**src/rtl/zigzag_pkg.sv**
```systemverilog
// Shared constants, index type and zigzag <-> raster lookup tables for the
// zigzag reorder buffer (zigzag_reorder_buf, zigzag_bank).
package zigzag_pkg;

   localparam int BLK_N = 64;
   localparam int IDX_W = 6;

   typedef logic [5:0] zz_idx_t;

   // Zigzag scan position -> raster (row*8+col) position within the 8x8 block.
   function automatic zz_idx_t ZZ2RAS(input zz_idx_t idx);
      zz_idx_t r;
      case (idx)
         6'd0:  r = 6'd0;  6'd1:  r = 6'd1;  6'd2:  r = 6'd8;  6'd3:  r = 6'd16;
         6'd4:  r = 6'd9;  6'd5:  r = 6'd2;  6'd6:  r = 6'd3;  6'd7:  r = 6'd10;
         6'd8:  r = 6'd17; 6'd9:  r = 6'd24; 6'd10: r = 6'd32; 6'd11: r = 6'd25;
         6'd12: r = 6'd18; 6'd13: r = 6'd11; 6'd14: r = 6'd4;  6'd15: r = 6'd5;
         6'd16: r = 6'd12; 6'd17: r = 6'd19; 6'd18: r = 6'd26; 6'd19: r = 6'd33;
         6'd20: r = 6'd40; 6'd21: r = 6'd48; 6'd22: r = 6'd41; 6'd23: r = 6'd34;
         6'd24: r = 6'd27; 6'd25: r = 6'd20; 6'd26: r = 6'd13; 6'd27: r = 6'd6;
         6'd28: r = 6'd7;  6'd29: r = 6'd14; 6'd30: r = 6'd21; 6'd31: r = 6'd28;
         6'd32: r = 6'd35; 6'd33: r = 6'd42; 6'd34: r = 6'd49; 6'd35: r = 6'd56;
         6'd36: r = 6'd57; 6'd37: r = 6'd50; 6'd38: r = 6'd43; 6'd39: r = 6'd36;
         6'd40: r = 6'd29; 6'd41: r = 6'd22; 6'd42: r = 6'd15; 6'd43: r = 6'd23;
         6'd44: r = 6'd30; 6'd45: r = 6'd37; 6'd46: r = 6'd44; 6'd47: r = 6'd51;
         6'd48: r = 6'd58; 6'd49: r = 6'd59; 6'd50: r = 6'd52; 6'd51: r = 6'd45;
         6'd52: r = 6'd38; 6'd53: r = 6'd31; 6'd54: r = 6'd39; 6'd55: r = 6'd46;
         6'd56: r = 6'd53; 6'd57: r = 6'd60; 6'd58: r = 6'd61; 6'd59: r = 6'd54;
         6'd60: r = 6'd47; 6'd61: r = 6'd55; 6'd62: r = 6'd62; 6'd63: r = 6'd63;
         default: r = 6'd0;
      endcase
      return r;
   endfunction

   // Raster position -> zigzag scan position (inverse of ZZ2RAS).
   function automatic zz_idx_t RAS2ZZ(input zz_idx_t idx);
      zz_idx_t z;
      case (idx)
         6'd0:  z = 6'd0;  6'd1:  z = 6'd1;  6'd2:  z = 6'd5;  6'd3:  z = 6'd6;
         6'd4:  z = 6'd14; 6'd5:  z = 6'd15; 6'd6:  z = 6'd27; 6'd7:  z = 6'd28;
         6'd8:  z = 6'd2;  6'd9:  z = 6'd4;  6'd10: z = 6'd7;  6'd11: z = 6'd13;
         6'd12: z = 6'd16; 6'd13: z = 6'd26; 6'd14: z = 6'd29; 6'd15: z = 6'd42;
         6'd16: z = 6'd3;  6'd17: z = 6'd8;  6'd18: z = 6'd12; 6'd19: z = 6'd17;
         6'd20: z = 6'd25; 6'd21: z = 6'd30; 6'd22: z = 6'd41; 6'd23: z = 6'd43;
         6'd24: z = 6'd9;  6'd25: z = 6'd11; 6'd26: z = 6'd18; 6'd27: z = 6'd24;
         6'd28: z = 6'd31; 6'd29: z = 6'd40; 6'd30: z = 6'd44; 6'd31: z = 6'd53;
         6'd32: z = 6'd10; 6'd33: z = 6'd19; 6'd34: z = 6'd23; 6'd35: z = 6'd32;
         6'd36: z = 6'd39; 6'd37: z = 6'd45; 6'd38: z = 6'd52; 6'd39: z = 6'd54;
         6'd40: z = 6'd20; 6'd41: z = 6'd22; 6'd42: z = 6'd33; 6'd43: z = 6'd38;
         6'd44: z = 6'd46; 6'd45: z = 6'd51; 6'd46: z = 6'd55; 6'd47: z = 6'd60;
         6'd48: z = 6'd21; 6'd49: z = 6'd34; 6'd50: z = 6'd37; 6'd51: z = 6'd47;
         6'd52: z = 6'd50; 6'd53: z = 6'd56; 6'd54: z = 6'd59; 6'd55: z = 6'd61;
         6'd56: z = 6'd35; 6'd57: z = 6'd36; 6'd58: z = 6'd48; 6'd59: z = 6'd49;
         6'd60: z = 6'd57; 6'd61: z = 6'd58; 6'd62: z = 6'd62; 6'd63: z = 6'd63;
         default: z = 6'd0;
      endcase
      return z;
   endfunction

endpackage

```
**src/rtl/zigzag_bank.sv**
```systemverilog
// One 64-entry coefficient bank: sync write, async read. With ZZ_LAST_NZ_EN
// defined it also tracks the highest zigzag index holding a nonzero value.
module zigzag_bank
   import zigzag_pkg::*;
#(
   parameter int COEF_W = 12
) (
   input  logic              clk,
`ifdef ZZ_LAST_NZ_EN
   input  logic              rst_n,
`endif
   input  logic              we,
   input  zz_idx_t           waddr,
   input  logic [COEF_W-1:0] wdata,
   input  zz_idx_t           raddr,
   output logic [COEF_W-1:0] rdata
`ifdef ZZ_LAST_NZ_EN
   ,
   output zz_idx_t           last_nz,
   output logic              nz_seen
`endif
);

   logic [COEF_W-1:0] mem [BLK_N];

   always_ff @(posedge clk) begin
      if (we) begin
         mem[waddr] <= wdata;
      end
   end

   assign rdata = mem[raddr];

`ifdef ZZ_LAST_NZ_EN
   zz_idx_t wr_zz;
   logic    wr_nz;

   assign wr_zz = RAS2ZZ(waddr);
   assign wr_nz = (wdata != '0);

   // Raster 0 maps to zigzag 0, so a new block restarts the tracker there.
   always_ff @(posedge clk or negedge rst_n) begin
      if (!rst_n) begin
         last_nz <= '0;
         nz_seen <= 1'b0;
      end else if (we) begin
         if (waddr == '0) begin
            last_nz <= '0;
            nz_seen <= wr_nz;
         end else if (wr_nz && (!nz_seen || (wr_zz > last_nz))) begin
            last_nz <= wr_zz;
            nz_seen <= 1'b1;
         end
      end
   end
`endif

endmodule

```
**src/rtl/zigzag_reorder_buf.sv**
```systemverilog
// Ping-pong raster-to-zigzag reorder buffer for 8x8 DCT coefficient blocks.
// Optional feature macro: ZZ_LAST_NZ_EN (adds dout_last_nz output).
module zigzag_reorder_buf
   import zigzag_pkg::*;
#(
   parameter int COEF_W = 12
) (
   input  logic              clk,
   input  logic              rst_n,
   input  logic              ena,
   input  logic [COEF_W-1:0] din,
   input  logic              din_valid,
   output logic              din_ready,
   output logic [COEF_W-1:0] dout,
   output logic [5:0]        dout_idx,
   output logic              dout_sob,
   output logic              dout_eob,
   output logic              dout_valid,
   input  logic              dout_ready
`ifdef ZZ_LAST_NZ_EN
   ,
   output logic              dout_last_nz
`endif
);

   // Handshake: a beat moves on a rising edge with ena & valid & ready high;
   // ready never looks at valid, and ena=0 freezes both sides completely.

   zz_idx_t           wr_cnt;
   zz_idx_t           rd_cnt;
   zz_idx_t           rd_addr;
   logic              wr_bank;
   logic              rd_bank;
   logic [1:0]        bank_full;
   logic [1:0]        full_set;
   logic [1:0]        full_clr;
   logic [1:0]        bank_we;
   logic              in_xfer;
   logic              out_xfer;
   logic              load;
   logic [COEF_W-1:0] bank_rdata [2];
`ifdef ZZ_LAST_NZ_EN
   zz_idx_t           bank_last_nz [2];
   logic [1:0]        bank_nz_seen;
`endif

   assign din_ready = ena & ~bank_full[wr_bank];
   assign in_xfer   = din_valid & din_ready;
   assign out_xfer  = ena & dout_valid & dout_ready;
   assign load      = ena & (~dout_valid | dout_ready) & bank_full[rd_bank];
   assign rd_addr   = ZZ2RAS(rd_cnt);
   assign bank_we   = in_xfer ? (2'b01 << wr_bank) : 2'b00;
   assign full_set  = (in_xfer && (wr_cnt == 6'd63)) ? (2'b01 << wr_bank) : 2'b00;
   assign full_clr  = (load && (rd_cnt == 6'd63)) ? (2'b01 << rd_bank) : 2'b00;

   for (genvar b = 0; b < 2; b++) begin : g_bank
      zigzag_bank #(
         .COEF_W (COEF_W)
      ) u_bank (
         .clk     (clk),
`ifdef ZZ_LAST_NZ_EN
         .rst_n   (rst_n),
`endif
         .we      (bank_we[b]),
         .waddr   (wr_cnt),
         .wdata   (din),
         .raddr   (rd_addr),
         .rdata   (bank_rdata[b])
`ifdef ZZ_LAST_NZ_EN
         ,
         .last_nz (bank_last_nz[b]),
         .nz_seen (bank_nz_seen[b])
`endif
      );
   end

   always_ff @(posedge clk or negedge rst_n) begin
      if (!rst_n) begin
         wr_cnt  <= '0;
         wr_bank <= 1'b0;
      end else if (in_xfer) begin
         wr_cnt <= wr_cnt + 6'd1;
         if (wr_cnt == 6'd63) begin
            wr_bank <= ~wr_bank;
         end
      end
   end

   // Set and clear never target the same bank, so both apply in one cycle.
   always_ff @(posedge clk or negedge rst_n) begin
      if (!rst_n) begin
         bank_full <= 2'b00;
      end else begin
         bank_full <= (bank_full | full_set) & ~full_clr;
      end
   end

   always_ff @(posedge clk or negedge rst_n) begin
      if (!rst_n) begin
         rd_cnt     <= '0;
         rd_bank    <= 1'b0;
         dout       <= '0;
         dout_idx   <= '0;
         dout_sob   <= 1'b0;
         dout_eob   <= 1'b0;
         dout_valid <= 1'b0;
      end else if (load) begin
         dout       <= bank_rdata[rd_bank];
         dout_idx   <= rd_cnt;
         dout_sob   <= (rd_cnt == 6'd0);
         dout_eob   <= (rd_cnt == 6'd63);
         dout_valid <= 1'b1;
         rd_cnt     <= rd_cnt + 6'd1;
         if (rd_cnt == 6'd63) begin
            rd_bank <= ~rd_bank;
         end
      end else if (out_xfer) begin
         dout_valid <= 1'b0;
      end
   end

`ifdef ZZ_LAST_NZ_EN
   always_ff @(posedge clk or negedge rst_n) begin
      if (!rst_n) begin
         dout_last_nz <= 1'b0;
      end else if (load) begin
         dout_last_nz <= bank_nz_seen[rd_bank] && (bank_last_nz[rd_bank] == rd_cnt);
      end
   end
`endif

endmodule
```
**config.mk**
```make
export PLATFORM = asap7
export DESIGN_NAME = zigzag_reorder_buf
export DESIGN_NICKNAME = d
export VERILOG_FILES = /design/src/rtl/zigzag_pkg.sv /design/src/rtl/zigzag_bank.sv /design/src/rtl/zigzag_reorder_buf.sv
export SDC_FILE = /design/constraint.sdc
export NUM_CORES = 2
export LEC_CHECK = 0
export BUFFER_PORTS_ARGS = -buffer_cell BUFx3_ASAP7_75t_R
export CAP_MARGIN = 20
export CORE_ASPECT_RATIO = 2
export CORE_UTILIZATION = 55
export CORNER = TC
export CTS_CLUSTER_DIAMETER = 10
export DETAILED_ROUTE_END_ITERATION = 7
export HOLD_SLACK_MARGIN = 12.0
export PLACE_DENSITY = 0.83
export RECOVER_POWER = 25
export SLEW_MARGIN = 20
export SYNTH_ARGS = -nofsm -noshare
export SYNTH_HDL_FRONTEND = slang
export SYNTH_SLANG_ARGS = --single-unit
```
**constraint.sdc**
```tcl
# times in ps, capacitances in fF
create_clock -name clk -period 752 [get_ports clk]
set_input_delay 225.6 -clock clk [delete_from_list [all_inputs] [get_ports clk]]
set_output_delay 225.6 -clock clk [all_outputs]
set_load 1 [all_outputs]
```
==> results.py <==
metrics = {
    "global_routing": {
        "grt_pass1_wl_mm": 36.9,
        "grt_pass1_vias": 63200,
        "grt_max_degree": 110,
        "overflow": 0,
        "grt_usage_pct": 13.6,
    },
    "finish": {
        "drive_above_1_share_pct": 18.0,
        "fin_util_pct": 56.3,
        "antenna_cells": 0,
        "area_delta_synth_final_pct": 1.86,
        "final_cells": 8292,
        "finish.instance_area_sq_mm": 0.00109,
        "final_nets": 7680,
    },
    "setup_path": {
        "crit_path_start_kind": "flip-flop",
        "critical_path_class": "reg -> reg",
        "cpMostUsedCell": "OR3x1",
        "crit_fanout": 84,
        "arrival_ps": 810,
        "critical-path-top-delay-family": "simple AND/OR/NAND/NOR gates",
        "crit_buf_inv": 2,
        "cp_slowest_stage_delay_ps": 103,
        "required_ps": 842,
        "critPathCaptureType": "flip-flop",
        "crit_slowest_cell": "DFFASRHQNx1",
        "path_cells": "BUFx3 > OR3x1 > AOI211x1 > AOI21x1 > AND5x2 > BUFx6f > AND2x2 > AO32x1 > OR3x1 > AND4x1 > OR5x1 > OA211x2",
    },
    "sta": {
        "setup_tns_ps": 0,
        "fmax_mhz": 1390,
        "finalCriticalPeriod_ps": 720,
        "rsz0062_at_grt": "false",
        "max_slew_margin_pct": 16.2,
        "worst_hold_slack_ps": 64.3,
        "hold_viol_final": 0,
        "finalCritPeriodShare_pct": 95.7,
        "fin_worst_skew_ps": 11.6,
        "slew_viol_final": 0,
        "tightest_slew_ps": 268,
        "setup_viol": 0,
    },
    "worst_hold_path": {
        "hold_class": "reg -> reg",
    },
    "power_and_ir_drop": {
        "p_leak_nw": 1070,
        "power_density_mw_per_mm2": 7720,
        "ir_worst_vdd_mv": 4.60,
    },
    "placed_design": {
        "dp.cells": 8158,
        "portBuffers": 38,
        "place_hpwl_mm": 15.7,
        "gp_congestion": 0.612,
        "place_area_sq_mm": 0.00104,
    },
    "floorplan": {
        "fp.dieH_um": 64.2,
        "io_pins": 39,
        "initial_core_util_pct": 55.3,
        "rows": 230,
        "core-area_sq_mm": 0.00193,
        "die_x_um": 33.1,
        "die_area_sq_mm": 0.00213,
    },
    "clock_tree": {
        "cts_buffers": 74,
        "ctsResizeCount": 0,
        "cts_tree": "built",
        "clockRootBuffer": "BUFx16f",
        "clk_pin_slew_ps": 18,
        "clk_latency_ps": 103,
        "htreeDepth": 3,
        "cts_hold_buf": 0,
        "clkSinkCount": 1573,
        "clk_path_buf_depth": 3,
        "postCtsSetupBuffers": 0,
    },
    "drt": {
        "first_pass_iters": 6,
        "m3_wirelength_mm": 12.2,
        "drtIter0Drc": 2169,
        "viasPerCell": 8.88,
        "ant_nets": 0,
        "num_vias": 73600,
        "route.detailed.drc": 0,
        "wl_m2_mm": 8.27,
        "routed_wl_mm": 25.1,
        "routedWlPerCell_um": 3.02,
        "dr_wl_m4_mm": 3.68,
    },
    "logic_synthesis": {
        "yosys_warnings": 1,
        "yosys_most_used_dff": "DFFHQNx1",
        "synth-seq-cells": 1573,
        "syn_inst": 8204,
        "synth_area_per_cell_sq_um": 0.130,
        "synth_cell_types": 40,
        "postSynth.asyncResetShare_pct": 2.35,
        "synth_seq_area_share_pct": 43.3,
        "syn_area_sq_mm": 0.00107,
    },
    "job": {
        "cap_viol_max_count": 0,
    },
    "status": {
        "status": "finished, final reports clean",
    },
}
metrics by stage:
step	total power [W]	setup WS (ps)
2_1_floorplan	0.00604	239
3_3_place_gp	0.00634	90.7
3_5_place_dp	0.00637	88.1
4_1_cts	0.00834	81.5
5_1_grt	0.00855	42.2
6_report	0.00838	32.2
per-layer routing:
metal	GRT usage, %	part of all wire, %	vias to the layer above
M7	0	0	-
M6	0.0318	0.080	0
M5	3.32	3.5	10
M4	3.16	15	503
M3	28.0	49	6045
M2	31.7	33	39900
M1	-	-	27100
cells in the final DEF, fill, tap and decap left out, types with 43 or more instances in the layout:
master and instances:
AOI21x1 43, OR4x1 84, OA21x2 142, BUFx3 178, AND3x1 223, DFFHQNx1 1536
BUFx6f 46, NOR2x1 1452, OA211x2 298, AO21x1 1877, AND2x2 397, OR3x1 124
AO221x1 168, AND4x1 206, BUFx24 77, OR2x2 82, INVx1 123, NAND2x1 278
worst reg2reg max path, stage delays in order (launching register included):
cell and delay, ps:
DFFASRHQNx1 103, BUFx3 53, OR3x1 36, AOI211x1 23, AOI21x1 37, AND5x2 57
BUFx6f 42, AND2x2 155, AO32x1 47, OR3x1 35, AND4x1 22, OR5x1 54
OA211x2 44
final cells by class:
| class | count | area [sq um] |
|---|---|---|
| inverter | 126 | 5.58 |
| tie | 37 | 1.62 |
| multi-input combinational | 5602 | 532 |
| clock buffer | 111 | 39.1 |
| tap | 576 | 16.8 |
| fill | 9158 | 843 |
| timing repair buffer | 249 | 26.2 |
| sequential | 1573 | 462 |
| clock inverter | 18 | 2.58 |
logic make-up (layout without fill, tap and decap cells):
group           count (synthesis)  in the layout  synth area share (%)
flops                        1573           1573                  43.3
other cells                     1             37               0.00410
simple gates                 2864           2864                  24.0
buf+inv                      1028            504                  6.76
xor+xnor                       12             12                 0.181
compound gates               2726           2726                  25.7
where the power goes:
part           internal [W]  total, W  switching [W]
Combinational       0.00127   0.00248        0.00122
Clock               0.00118   0.00204       0.000869
Sequential          0.00347   0.00385       0.000380
cells in the mapped netlist, types with 14 or more instances:
master / number / area [sq um]
OA21x2: 142 / 14.5
AO32x1: 37 / 4.32
AND3x1: 223 / 19.5
OA211x2: 298 / 34.8
AOI21x1: 43 / 5.02
AO22x1: 25 / 3.28
AO33x2: 22 / 3.21
AOI211x1: 15 / 2.62
AOI221x1: 14 / 2.86
OAI21x1: 29 / 3.38
BUFx2: 875 / 63.8
INVx1: 123 / 5.38
OR2x2: 82 / 7.17
NOR2x1: 1452 / 127
DFFHQNx1: 1536 / 448
NAND2x1: 278 / 24.3
AND4x1: 206 / 21.0
OR4x1: 84 / 8.57
AO221x1: 169 / 24.6
AO211x2: 21 / 4.90
BUFx3: 20 / 1.75
DFFASRHQNx1: 37 / 14.0
AO21x1: 1877 / 164
OR3x1: 124 / 10.8
AND2x2: 397 / 34.7
registers in the layout (all words and copies together), names as in the netlist:
signal and cells:
bank_full 2, dout 12, dout_eob 1, dout_idx 6
dout_sob 1, dout_valid 1, g_bank.u_bank.mem 1536, rd_bank 1
rd_cnt 6, wr_bank 1, wr_cnt 6
final timing paths:
| path | from | endpoint | slack (ps) | cells past startpoint |
|---|---|---|---|---|
| max in group asynchronous | rst_n | dout[10] | 540 | 1 |
| worst max register to register | rd_cnt[2] | dout[5] | 32 | 12 |
| worst max-delay path | rd_cnt[2] | dout[5] | 32 | 12 |
| worst min register to register | dout[6] | dout[6] | 64 | 1 |
| min in group asynchronous | rst_n | dout_idx[4] | 145 | 1 |
| worst min-delay path | dout[6] | dout[6] | 64 | 1 |
No activity file was read; power rests on OpenSTA's default activity.
